`src/rtl/piso_pkg.sv`:
```
// Shared encodings and sizing helpers for the parallel-in/serial-out shift controller.
// Imported by the controller and its counter.
package piso_pkg;

  typedef enum logic [1:0] {
    ST_IDLE  = 2'b00,
    ST_SHIFT = 2'b01,
    ST_GAP   = 2'b10
  } state_t;

  // Bits needed to hold values 0..n-1, never less than one bit.
  function automatic int cnt_width(input int n);
    return (n <= 2) ? 1 : $clog2(n);
  endfunction

endpackage

```
`src/rtl/bit_down_cnt.sv`:
```
// Loadable down-counter with enable and zero flag; parks at zero instead of wrapping.
// Used for both the bit counter and the inter-word gap counter.
module bit_down_cnt
  import piso_pkg::*;
#(
  parameter int W = 3
) (
  input  logic         clk,
  input  logic         clr,
  input  logic         load,
  input  logic [W-1:0] load_val,
  input  logic         en,
  output logic [W-1:0] cnt,
  output logic         zero
);

  logic [W-1:0] cnt_reg;

  always_ff @(posedge clk or posedge clr) begin
    if (clr) begin
      cnt_reg <= '0;
    end else if (load) begin
      cnt_reg <= load_val;
    end else if (en && (cnt_reg != '0)) begin
      cnt_reg <= cnt_reg - 1'b1;
    end
  end

  assign cnt  = cnt_reg;
  assign zero = (cnt_reg == '0);

endmodule

```
`src/rtl/piso_shift_ctrl.sv`:
```
// Sequences one parallel word out serially (MSB- or LSB-first) with a handshake on input
// and an optional idle gap between words.
module piso_shift_ctrl
  import piso_pkg::*;
#(
  parameter int WIDTH = 8,
  parameter int GAP   = 1
) (
  input  logic             clk,
  input  logic             clr,
  input  logic [WIDTH-1:0] din,
  input  logic             din_valid,
  output logic             din_ready,
  input  logic             lsb_first,
  input  logic             shift_en,
  output logic             sout,
  output logic             sout_valid,
  output logic             busy,
  output logic             done
);

  localparam int BW = cnt_width(WIDTH);
  localparam int GW = cnt_width(GAP);
  localparam logic [BW-1:0] BIT_LOAD = BW'(WIDTH - 1);
  localparam logic [GW-1:0] GAP_LOAD = GW'((GAP > 0) ? (GAP - 1) : 0);

  state_t           state_reg, state_next;
  logic [WIDTH-1:0] shreg_reg, shreg_next;
  logic             dir_reg, dir_next;
  logic             ready_reg, ready_next;
  logic             done_reg, done_next;

  logic             bit_load, bit_en, bit_zero;
  logic             gap_load, gap_en, gap_zero;
  logic [BW-1:0]    bit_cnt;
  logic [GW-1:0]    gap_cnt;
  logic [WIDTH-1:0] shreg_shifted;

  bit_down_cnt #(.W(BW)) u_bit_cnt (
    .clk      (clk),
    .clr      (clr),
    .load     (bit_load),
    .load_val (BIT_LOAD),
    .en       (bit_en),
    .cnt      (bit_cnt),
    .zero     (bit_zero)
  );

  bit_down_cnt #(.W(GW)) u_gap_cnt (
    .clk      (clk),
    .clr      (clr),
    .load     (gap_load),
    .load_val (GAP_LOAD),
    .en       (gap_en),
    .cnt      (gap_cnt),
    .zero     (gap_zero)
  );

  // Shift toward whichever end feeds sout, filling the vacated end with zero.
  assign shreg_shifted = dir_reg ? {1'b0, shreg_reg[WIDTH-1:1]}
                                 : {shreg_reg[WIDTH-2:0], 1'b0};

  always_ff @(posedge clk or posedge clr) begin
    if (clr) begin
      state_reg <= ST_IDLE;
      shreg_reg <= '0;
      dir_reg   <= 1'b0;
      ready_reg <= 1'b0;
      done_reg  <= 1'b0;
    end else begin
      state_reg <= state_next;
      shreg_reg <= shreg_next;
      dir_reg   <= dir_next;
      ready_reg <= ready_next;
      done_reg  <= done_next;
    end
  end

  always_comb begin
    state_next = state_reg;
    shreg_next = shreg_reg;
    dir_next   = dir_reg;
    ready_next = ready_reg;
    done_next  = 1'b0;
    bit_load   = 1'b0;
    bit_en     = 1'b0;
    gap_load   = 1'b0;
    gap_en     = 1'b0;

    unique case (state_reg)
      ST_IDLE: begin
        ready_next = 1'b1;
        if (din_valid && ready_reg) begin
          shreg_next = din;
          dir_next   = lsb_first;
          bit_load   = 1'b1;
          ready_next = 1'b0;
          state_next = ST_SHIFT;
        end
      end
      ST_SHIFT: begin
        if (shift_en) begin
          if (!bit_zero) begin
            shreg_next = shreg_shifted;
            bit_en     = 1'b1;
          end else begin
            done_next = 1'b1;
            // With no gap the controller is ready again alongside the done pulse.
            if (GAP > 0) begin
              gap_load   = 1'b1;
              ready_next = 1'b0;
              state_next = ST_GAP;
            end else begin
              ready_next = 1'b1;
              state_next = ST_IDLE;
            end
          end
        end
      end
      ST_GAP: begin
        gap_en = 1'b1;
        if (gap_zero) begin
          ready_next = 1'b1;
          state_next = ST_IDLE;
        end
      end
      default: begin
        ready_next = 1'b0;
        state_next = ST_IDLE;
      end
    endcase
  end

  assign din_ready  = ready_reg;
  assign done       = done_reg;
  assign busy       = (state_reg != ST_IDLE);
  assign sout_valid = (state_reg == ST_SHIFT);
  assign sout       = (state_reg == ST_SHIFT)
                      ? (dir_reg ? shreg_reg[0] : shreg_reg[WIDTH-1]) : 1'b0;

endmodule

```
`config.mk`:
```
export PLATFORM = ihp-sg13g2
export DESIGN_NAME = piso_shift_ctrl
export DESIGN_NICKNAME = d
export VERILOG_FILES = /design/src/rtl/piso_pkg.sv /design/src/rtl/bit_down_cnt.sv /design/src/rtl/piso_shift_ctrl.sv
export SDC_FILE = /design/constraint.sdc
export NUM_CORES = 1
export LEC_CHECK = 0
export BUFFER_PORTS_ARGS = -buffer_cell sg13g2_buf_1
export CELL_PAD_IN_SITES_DETAIL_PLACEMENT = 0
export CELL_PAD_IN_SITES_GLOBAL_PLACEMENT = 1
export CORE_MARGIN = 20
export CORE_UTILIZATION = 41
export CTS_CLUSTER_SIZE = 7
export DETAILED_ROUTE_END_ITERATION = 8
export GPL_TIMING_DRIVEN = 0
export PLACE_DENSITY = 0.79
export SKIP_CTS_REPAIR_TIMING = 1
export SLEW_MARGIN = 20
export SYNTH_ARGS = -nofsm -noshare
export SYNTH_HDL_FRONTEND = slang
export SYNTH_HIERARCHICAL = 1
export SYNTH_SLANG_ARGS = --single-unit
```
`constraint.sdc`:
```
create_clock -name clk -period 1.3 [get_ports clk]
set_clock_uncertainty 0.2 [all_clocks]
set_input_delay 0.39 -clock clk [delete_from_list [all_inputs] [get_ports clk]]
set_output_delay 0.39 -clock clk [all_outputs]
set_load 0.02 [all_outputs]
```
==> out/metrics.yaml, run 1 <==
floorplanning:
  taps: 0
  die_x_um: 108
  dieArea_sq_um: 11700
  start_util_pct: 43.8
  ioPinCount: 18
  rows: 17
  die-height_um: 108
  core_sq_um: 4350
global_route:
  antenna_found_initial: 0
  grt_pass1_vias: 944
  track_usage_pct: 4.61
  grt-ovfl-total: 0
  grt_first_pass_wirelength_um: 5840
  grt_max_degree: 9
timing:
  tightest_slew_ns: 0.264
  finalWorstSetupSlack_ns: -0.158
  drv_slew: 0
  rsz0062_at_grt: "yes"
  slew_headroom_pct: 89.5
  max_freq_mhz: 686
  holdWs_ns: 0.113
  drv_fanout: 0
  final.period_utilization_pct: 112
  hold_viol: 0
  period_needed_ns: 1.46
  setup_viol: 5
synthesis:
  synth_area_sq_um: 1910
  synth_seq_area_share_pct: 43.7
  synth_cell_types: 23
  yosysWarnings: 5
  synth_common_cells: "dfrbpq_1, inv_1, mux2_1"
  synth_ff_type: "dfrbpq_1"
  avgSynthCellArea_sq_um: 17.2
  ys_ff_latch: 17
  yosysTopAreaCell: "dfrbpq_1"
  synth.area.top_cells: "dfrbpq_1, mux2_1, and3_1"
  yosysMostFrequentCell: "dfrbpq_1"
  synth_top_area_share_pct: 43.7
  syn-instance-count: 111
finish:
  synthToLayoutAreaGrowth_pct: 36.0
  finalNonFillerCells: 169
  nNetsFinal: 181
  drive_above_1_share_pct: 20.1
  largest_reg_flops: 8
  diodes: 0
worst_setup_path:
  path_common_cell: "buf_8"
  start_kind: "register"
  slowest_delay_ns: 0.20
  crit_start: "dir_reg"
  path_cells: "buf_8 -> buf_16 -> mux2_1 -> and2_1 -> buf_8"
  reg2reg_from: "u_bit_cnt/cnt[0]"
  path_max_fanout: 8
  crit_buf_inv: 3
  required_ns: 0.71
  arrival_ns: 0.87
  endpoint_kind: "output port"
  worst-r2r-setup-slack_ns: -0.08
  critical_path.top_delay_family: "buffers and inverters"
  crit_slowest_cell: "dfrbpq_1"
  criticalPathCategory: "reg -> out"
min_path:
  holdCritPathClass: "reg -> reg"
  min-delay-start: "u_gap_cnt/cnt"
place:
  gp_congestion: 0.507
  dp.cells: 138
  dpl.hpwl_um: 2650
  place_ws_ns: -0.460
  port_buffers: 17
pwr:
  p_leak_nw: 127
  p_per_area_nw_per_um2: 1140
  peakVddDrop_uv: 6290
detailed_routing:
  ant_nets: 0
  wl_metal4_um: 25
  drc: 0
  metal2_length_um: 2120
  dr.pass1.iters: 4
  wl_metal3_um: 1660
  drt-initial-drc-count: 45
  viasPerCell: 5.50
  vias: 929
  wirelength_um: 3800
  wire_per_inst_um: 22.5
clocking:
  h-tree-depth: 2
  numClockSinks: 17
  insertion_delay_ns: 0.20
  numCtsBuffers: 5
  path_clk_slew_ns: 0.05
  cts.path.max_buffers: 2
  cts_tree: "built"
  cts_root_buffer: "buf_2"
job:
  maxCapViolCount: 0
run_status:
  violations: "negative setup slack"
  outcome: "complete, but fails checks"
## layout make-up
class,count,area [sq um]
timing repair buffer,49,570
sequential,17,840
clock inverter,3,16.3
tie,4,29.0
multi-input combinational,70,891
fill,246,1760
clock buffer,5,45.4
buffer,6,118
inverter,15,83.5
## per-layer routing
metal / track usage (%) / vias up / part of all wire (%)
Metal4: 0 / 0 / 0.66
Metal2: 11.9 / 421 / 56
Metal3: 7.20 / 6 / 44
Metal1: - / 502 / -
Metal5: 0 / - / 0
## worst register-to-register path, stage by stage (launching register included)
cell and delay [ns]:
dfrbpq_2 0.20, or2_1 0.10, nor2_2 0.04, nor2b_2 0.07, buf_8 0.09, buf_16 0.07
and2_1 0.10, nor2b_2 0.12, mux2_1 0.16, mux2_1 0.11
## layout by cell type (no fill, tap or decap), types with 3 or more instances in the layout
cell	instances
and3_1	12
a21oi_1	3
nand2_1	3
dfrbpq_2	4
a21o_1	3
buf_16	4
and2_1	5
nor2b_2	5
tiehi	3
dfrbpq_1	13
o21ai_1	5
or3_1	6
mux2_1	14
buf_1	38
inv_1	17
buf_8	7
buf_2	9
a221oi_1	6
## per-stage QoR
stage / utilization (%) / total power [W] / instance area, sq um / setup TNS [ns]
finish: 59.6 / 0.00295 / 2590 / -0.482
global route: 59.6 / 0.00312 / 2590 / -0.942
CTS: 50.1 / 0.00243 / 2180 / -2.37
detailed placement: 48.7 / 0.00221 / 2120 / -2.46
global placement: 47.4 / 0.00215 / 2060 / -0.553
floorplan: - / 0.00196 / 1940 / -0.107
## final timing paths
| kind | end | cells after the start |
|---|---|---|
| worst max register to register | u_bit_cnt/cnt[1] | 9 |
| worst min-delay path | u_gap_cnt/cnt | 2 |
| min in group asynchronous | u_gap_cnt/cnt | 2 |
| max in group asynchronous | shreg_reg[4] | 3 |
| worst min register to register | u_gap_cnt/cnt | 2 |
| worst max-delay path | sout | 5 |
## kinds of logic (layout without fill, tap and decap cells)
| logic type | after synthesis | after routing | share of synthesized area (%) |
|---|---|---|---|
| other | 2 | 4 | 0.761 |
| multiplexers | 14 | 14 | 13.3 |
| flip-flops | 17 | 17 | 43.7 |
| buffers and inverters | 22 | 78 | 9.23 |
| AND/OR/NAND/NOR | 37 | 37 | 21.5 |
| AO/OA/AOI/OAI | 19 | 19 | 11.5 |
## power breakdown
group	total, W	internal, W	switching [W]
Combinational	0.00158	0.000987	0.000595
Sequential	0.00116	0.00105	0.000107
Clock	0.000210	0.0000833	0.000126
Total	0.00295	0.00212	0.000828
Power figures use the tool's default switching activity.
==> run 2, diff against run 1 <==
--- a/config.mk
+++ b/config.mk
@@ -9,14 +9,13 @@
 export CELL_PAD_IN_SITES_DETAIL_PLACEMENT = 0
 export CELL_PAD_IN_SITES_GLOBAL_PLACEMENT = 1
 export CORE_MARGIN = 20
-export CORE_UTILIZATION = 41
+export CORE_UTILIZATION = 39
 export CTS_CLUSTER_SIZE = 7
 export DETAILED_ROUTE_END_ITERATION = 8
 export GPL_TIMING_DRIVEN = 0
-export PLACE_DENSITY = 0.79
+export PLACE_DENSITY = 0.78
 export SKIP_CTS_REPAIR_TIMING = 1
 export SLEW_MARGIN = 20
 export SYNTH_ARGS = -nofsm -noshare
 export SYNTH_HDL_FRONTEND = slang
-export SYNTH_HIERARCHICAL = 1
 export SYNTH_SLANG_ARGS = --single-unit
==> run 2 against run 1 <==
The run still ends with negative setup slack unresolved. First-iteration DRC count decreased by 42%. Routed wire length decreased by 13%. Worst hold slack got worse by 0.017 ns. Area after synthesis decreased by 14%. Count of clock-buffer cells in the layout unchanged. Synthesized cell count decreased by 12%. Worst setup slack got worse by 0.029 ns. Clock power decreased by 3%. Via count decreased by 13%. Combinational power decreased by 27%. Maximum frequency decreased by 2.0%. Largest power group unchanged.
==> out/metrics.yaml, run 2 <==
global_route:
  grt-ovfl-total: 0  # unchanged
  gr-max-usage-layer: "Metal2"  # unchanged
  grt_first_pass_wirelength_um: 4740  # was 5840 um
  grt.metal2_usage_pct: 9.76  # was 11.9%
  grt_pass1_vias: 784  # was 944
  grt_max_degree: 9  # unchanged
  track_usage_pct: 4.03  # was 4.61%
  antenna_found_initial: 0  # unchanged
  grt_use_metal4_pct: 0  # unchanged
  gr-usage-metal3_pct: 6.74  # was 7.20%
clocking:
  numCtsBuffers: 5  # unchanged
  path_clk_slew_ns: 0.05  # about the same
  cts.path.max_buffers: 2  # unchanged
  cts_tree: "built"  # unchanged
  h-tree-depth: 2  # unchanged
  cts_root_buffer: "buf_2"  # unchanged
  insertion_delay_ns: 0.18  # was 0.20 ns
  numClockSinks: 17  # unchanged
worst_setup_path:
  criticalPathCategory: "reg -> out"  # unchanged
  slowest_delay_ns: 0.19  # was 0.20 ns
  start_kind: "register"  # unchanged
  path_cells: "nand2b_2 -> buf_8 -> buf_16 -> buf_16 -> a21oi_2 -> buf_8"  # was buf_8 -> buf_16 -> mux2_1 -> and2_1 -> buf_8
  r2r_cells: 8  # was 9
  reg2reg_from: "state_reg[1]"  # was u_bit_cnt/cnt[0]
  arrival_ns: 0.90  # was 0.87 ns
  required_ns: 0.71  # about the same
  path_max_fanout: 4  # was 8
  worst-r2r-setup-slack_ns: -0.05  # was -0.08 ns
  endpoint_kind: "output port"  # unchanged
  crit_slowest_cell: "dfrbpq_2"  # was dfrbpq_1
  regToRegEndpoint: "shreg_reg[5]"  # was u_bit_cnt/cnt[1]
timing:
  final.period_utilization_pct: 114  # was 112%
  finalWorstSetupSlack_ns: -0.187  # was -0.158 ns
  period_needed_ns: 1.49  # was 1.46 ns
  tns_ns: -0.668  # was -0.482 ns
  drv_slew: 0  # unchanged
  rsz0062_at_grt: "yes"  # unchanged
  drv_fanout: 0  # unchanged
  tightest_slew_ns: 0.245  # was 0.264 ns
  max_freq_mhz: 672  # was 686 MHz
  holdWs_ns: 0.0956  # was 0.113 ns
  hold_viol: 0  # unchanged
  slew_headroom_pct: 90.2  # was 89.5%
  setup_viol: 10  # was 5
pwr:
  intPower_w: 0.00180  # was 0.00212 W
  p_clk_share_pct: 8.1  # was 7.1%
  p_per_area_nw_per_um2: 1150  # was 1140 nW/um^2
  p_comb_share_pct: 46.2  # was 53.6%
  switching_power_w: 0.000701  # was 0.000828 W
  p_leak_nw: 120  # was 127 nW
  p_total_w: 0.00250  # was 0.00295 W
  seqPwrFrac_pct: 45.6  # was 39.3%
  peakVddDrop_uv: 9890  # was 6290 uV
  p_sw_share_pct: 28.0  # was 28.1%
floorplanning:
  start_util_pct: 42.2  # was 43.8%
  taps: 0  # unchanged
  ioPinCount: 18  # unchanged
  dieArea_sq_um: 11000  # was 11700 sq um
  rows: 16  # was 17
  die-height_um: 105  # was 108 um
  core_sq_um: 3890  # was 4350 sq um
  die_x_um: 105  # was 108 um
detailed_routing:
  drc: 0  # unchanged
  wire_per_inst_um: 22.1  # was 22.5 um
  viasPerCell: 5.45  # was 5.50
  ant_nets: 0  # unchanged
  drt-initial-drc-count: 26  # was 45
  dr.pass1.iters: 4  # unchanged
  vias: 812  # was 929
  wirelength_um: 3300  # was 3800 um
finish:
  synthToLayoutAreaGrowth_pct: 33.2  # was 36.0%
  nNetsFinal: 161  # was 181
  diodes: 0  # unchanged
  most-common-layout-cells: "buf_1, dfrbpq_1, o21ai_1"  # was buf_1, inv_1, mux2_1
  layout_commonest_cell: "buf_1"  # unchanged
  drive_above_1_share_pct: 16.1  # was 20.1%
  largest_reg_flops: 8  # unchanged
  finalInstanceArea_sq_um: 2180  # was 2590 sq um
synthesis:
  yosysMostFrequentCell: "dfrbpq_1"  # unchanged
  synth_ff_type: "dfrbpq_1"  # unchanged
  synth.area.top_cells: "dfrbpq_1, mux2_1, o21ai_1"  # was dfrbpq_1, mux2_1, and3_1
  synth_seq_area_share_pct: 50.8  # was 43.7%
  syn_nets: 111
  synth_common_cells: "dfrbpq_1, o21ai_1, nand2_1"  # was dfrbpq_1, inv_1, mux2_1
  avgSynthCellArea_sq_um: 16.7  # was 17.2 sq um
  synth_area_sq_um: 1640  # was 1910 sq um
  ys_ff_latch: 17  # unchanged
  syn-instance-count: 98  # was 111
  synth_top_area_share_pct: 50.8  # was 43.7%
  synth_cell_types: 22  # was 23
  yosysWarnings: 1  # was 5
  yosysTopAreaCell: "dfrbpq_1"  # unchanged
run_status:
  violations: "negative setup slack"  # unchanged
  outcome: "complete, but fails checks"  # unchanged
place:
  gp_congestion: 0.492  # was 0.507
  place_ws_ns: -0.382  # was -0.460 ns
  place_area_sq_um: 1800  # was 2120 sq um
  dpl.hpwl_um: 2200  # was 2650 um
  port_buffers: 17  # unchanged
min_path:
  whs_endpoint: "u_gap_cnt.cnt"  # was u_gap_cnt/cnt
  min-delay-start: "u_gap_cnt.cnt"  # was u_gap_cnt/cnt
  holdCritPathClass: "reg -> reg"  # unchanged
  worstHoldPathCells: 2  # unchanged
job:
  maxCapViolCount: 0  # unchanged
-- run 2: cell types whose count changed after synthesis, moves of 4 or more --
| cell | previous run | this run |
|---|---|---|
| a21oi_1 | 3 | 9 |
| a221oi_1 | 6 | 0 |
| and3_1 | 12 | 0 |
| inv_1 | 15 | 4 |
| mux2_1 | 14 | 8 |
| nand2_1 | 3 | 11 |
| nor2b_1 | 3 | 7 |
| nor2b_2 | 4 | 0 |
| o21ai_1 | 5 | 13 |
| or3_1 | 6 | 0 |
-- run 2: metrics by stage --
step                util, %  instances
floorplan                 -         98
global placement       45.3        115
detailed placement     46.3        120
CTS                    47.9        128
global route           56.2        149
finish                 56.2        149
-- run 2: power groups by stage --
stage | combinational (W) | clock (W) | sequential, W
finish | 0.00116 | 0.000204 | 0.00114
floorplan | 0.000608 | 0 | 0.00112
CTS | 0.000785 | 0.000207 | 0.00114
detailed placement | 0.000780 | 0 | 0.00115
global placement | 0.000746 | 0 | 0.00114
global route | 0.00125 | 0.000234 | 0.00117
-- run 2: metal layers --
metal   wire length (um)  vias up
Metal1                 -      446
Metal2              1870      356
Metal5                 0        -
Metal3              1360       10
Metal4                69        0
-- run 2: worst max-delay path by stage --
stage	cells after the start	slack, ns	startpoint	endpoint
4_1_cts	7	-0.60	state_reg[1]	sout
3_3_place_gp	5	-0.12	state_reg[1]	sout
2_1_floorplan	6	0.03	shift_en	shreg_reg[6]
5_1_grt	6	-0.24	state_reg[1]	sout
6_report	6	-0.19	state_reg[1]	sout
3_5_place_dp	7	-0.38	state_reg[1]	sout
-- run 2: kinds of logic (layout without fill, tap and decap cells) --
group / after synthesis / in the layout / share of synthesized area (%)
AO/OA/AOI/OAI: 24 / 24 / 13.6
buffers and inverters: 11 / 62 / 6.31
flip-flops: 17 / 17 / 50.8
multiplexers: 8 / 8 / 8.85
AND/OR/NAND/NOR: 38 / 38 / 20.5
-- run 2: final cells by class --
cell class                      instances  area (sq um)
Fill cell                             219          1710
Timing Repair Buffer                   45           434
Sequential cell                        17           838
Buffer                                  5           102
Clock buffer                            5          45.4
Inverter                                4          23.6
Clock inverter                          3          16.3
Multi-Input combinational cell         70           726
-- run 2: worst max-delay path, delay by kind of cell, from the launching register on --
family	cells	cell delay, ns
compound gates	1	0.08
buf+inv	4	0.32
flops	1	0.19
simple gates	1	0.12
==> run 3, diff against run 2 <==
--- a/config.mk
+++ b/config.mk
@@ -8,7 +8,6 @@
 export BUFFER_PORTS_ARGS = -buffer_cell sg13g2_buf_1
 export CELL_PAD_IN_SITES_DETAIL_PLACEMENT = 0
 export CELL_PAD_IN_SITES_GLOBAL_PLACEMENT = 1
-export CORE_MARGIN = 20
 export CORE_UTILIZATION = 39
 export CTS_CLUSTER_SIZE = 7
 export DETAILED_ROUTE_END_ITERATION = 8
==> run 3 against run 2 <==
The flow still finishes with violations (negative setup slack). Total power increased by 0.15%. Combinational power about the same. Highest routed layer unchanged. Final cell count decreased by 4.0%. Critical path depth unchanged. Largest cell class unchanged.
==> out/metrics.yaml, run 3 (same netlist as run 2, synthesis figures left out) <==
floorplanning:
  dieArea_sq_um: 9970  # was 11000 sq um
  die_x_um: 99.9  # was 105 um
  ioPinCount: 18  # unchanged
  start_util_pct: 42.2  # unchanged
  core_sq_um: 3890  # unchanged
  die-height_um: 99.9  # was 105 um
  rows: 16  # unchanged
  taps: 0  # unchanged
place:
  place_area_sq_um: 1800  # unchanged
  dpl.hpwl_um: 2220  # was 2200 um
  gp_congestion: 0.488  # was 0.492
  place_ws_ns: -0.374  # was -0.382 ns
  port_buffers: 17  # unchanged
detailed_routing:
  viasPerCell: 5.61  # was 5.45
  vias: 802  # was 812
  wl_metal4_um: 76  # was 69 um
  drc: 0  # unchanged
  wirelength_um: 3220  # was 3300 um
  drt-initial-drc-count: 20  # was 26
  wire_per_inst_um: 22.5  # was 22.1 um
  metal2_length_um: 1810  # was 1870 um
  ant_nets: 0  # unchanged
  wl_metal3_um: 1340  # was 1360 um
  dr.pass1.iters: 4  # unchanged
run_status:
  outcome: "complete, but fails checks"  # unchanged
  violations: "negative setup slack"  # unchanged
clocking:
  path_clk_slew_ns: 0.05  # about the same
  cts_tree: "built"  # unchanged
  cts_root_buffer: "buf_2"  # unchanged
  cts.path.max_buffers: 2  # unchanged
  numClockSinks: 17  # unchanged
  insertion_delay_ns: 0.19  # was 0.18 ns
  numCtsBuffers: 5  # unchanged
  h-tree-depth: 2  # unchanged
timing:
  finalWorstSetupSlack_ns: -0.189  # was -0.187 ns
  final.period_utilization_pct: 115  # was 114%
  drv_fanout: 0  # unchanged
  period_needed_ns: 1.49  # about the same
  max_freq_mhz: 672  # about the same
  rsz0062_at_grt: "yes"  # unchanged
  setup_viol: 4  # was 10
  hold_viol: 0  # unchanged
  slew_headroom_pct: 88.3  # was 90.2%
  tightest_slew_ns: 0.292  # was 0.245 ns
  drv_slew: 0  # unchanged
worst_setup_path:
  crit_slowest_cell: "dfrbpq_2"  # unchanged
  path_cells: "nand2b_2 -> buf_8 -> buf_16 -> buf_16 -> a21oi_2 -> buf_8"  # unchanged
  crit_buf_inv: 4  # unchanged
  slowest_delay_ns: 0.20  # was 0.19 ns
  criticalPathCategory: "reg -> out"  # unchanged
  required_ns: 0.71  # about the same
  start_kind: "register"  # unchanged
  arrival_ns: 0.90  # about the same
  critical_path.top_delay_family: "buffers and inverters"  # unchanged
  endpoint_kind: "output port"  # unchanged
  path_max_fanout: 4  # unchanged
finish:
  diodes: 0  # unchanged
  synthToLayoutAreaGrowth_pct: 31.2  # was 33.2%
  most-common-layout-cells: "buf_1, dfrbpq_1, o21ai_1"  # unchanged
  nNetsFinal: 155  # was 161
  layout_commonest_cell: "buf_1"  # unchanged
  finalInstanceArea_sq_um: 2150  # was 2180 sq um
  drive_above_1_share_pct: 18.9  # was 16.1%
  largest_reg_flops: 8  # unchanged
global_route:
  grt_first_pass_wirelength_um: 4820  # was 4740 um
  grt_pass1_vias: 770  # was 784
  grt-ovfl-total: 0  # unchanged
  grt_max_degree: 9  # unchanged
  track_usage_pct: 4.52  # was 4.03%
  antenna_found_initial: 0  # unchanged
min_path:
  holdCritPathClass: "reg -> reg"  # unchanged
pwr:
  peakVddDrop_uv: 8650  # was 9890 uV
  p_per_area_nw_per_um2: 1160  # was 1150 nW/um^2
  p_leak_nw: 122  # was 120 nW
job:
  maxCapViolCount: 0  # unchanged
==> run 3: changes by cell type in the layout (fill, tap and decap cells not counted) <==
| cell | previous run | this run |
|---|---|---|
| buf_2 | 9 | 12 |
| buf_1 | 38 | 28 |
| nor4_1 | 0 | 1 |
| buf_8 | 5 | 6 |
| nor4_2 | 1 | 0 |
==> run 3: routing by layer <==
layer | vias to the layer above | part of all wire [%] | GRT usage, %
Metal4 | 0 | 2.4 | 0
Metal5 | - | 0 | 0
Metal3 | 23 | 41 | 7.08
Metal1 | 433 | - | -
Metal2 | 346 | 56 | 11.6
==> run 3: metrics by stage <==
step | utilization [%] | power [W] | TNS [ns] | hold WS (ns) | instances
after floorplan | - | 0.00173 | 0 | 0.0673 | 98
after global placement | 45.3 | 0.00189 | -0.842 | 0.0822 | 115
after detailed placement | 46.3 | 0.00193 | -1.49 | 0.0876 | 120
after CTS | 47.9 | 0.00213 | -1.95 | 0.102 | 128
after global routing | 55.3 | 0.00264 | -1.15 | 0.130 | 143
final | 55.3 | 0.00251 | -0.367 | 0.110 | 143
==> run 3: final timing paths <==
path	startpoint	slack (ns)	endpoint	cells after the start
max	state_reg[1]	-0.19	sout	6
min	u_gap_cnt.cnt	0.11	u_gap_cnt.cnt	2
max reg2reg	state_reg[1]	0	shreg_reg[5]	8
min reg2reg	u_gap_cnt.cnt	0.11	u_gap_cnt.cnt	2
max in group asynchronous	clr	0.34	done	3
min in group asynchronous	clr	0.26	shreg_reg[7]	2
==> run 3: worst min-delay path, cell delays in order, from the launching register on <==
cell and delay [ns]:
dfrbpq_1 0.20, o21ai_1 0.05, nor2_1 0.03
==> run 3: area by class of cell <==
type	instances	area, sq um
multi-input combinational	70	715
buffer	5	111
clock buffer	5	45.4
clock inverter	3	16.3
fill	224	1740
timing repair buffer	39	403
inverter	4	23.6
sequential	17	838
==> run 3: report_power, final <==
part | switching (W) | total [W] | internal, W
registers | 0.000118 | 0.00114 | 0.00102
logic | 0.000471 | 0.00116 | 0.000691
clock network | 0.000118 | 0.000201 | 0.0000833
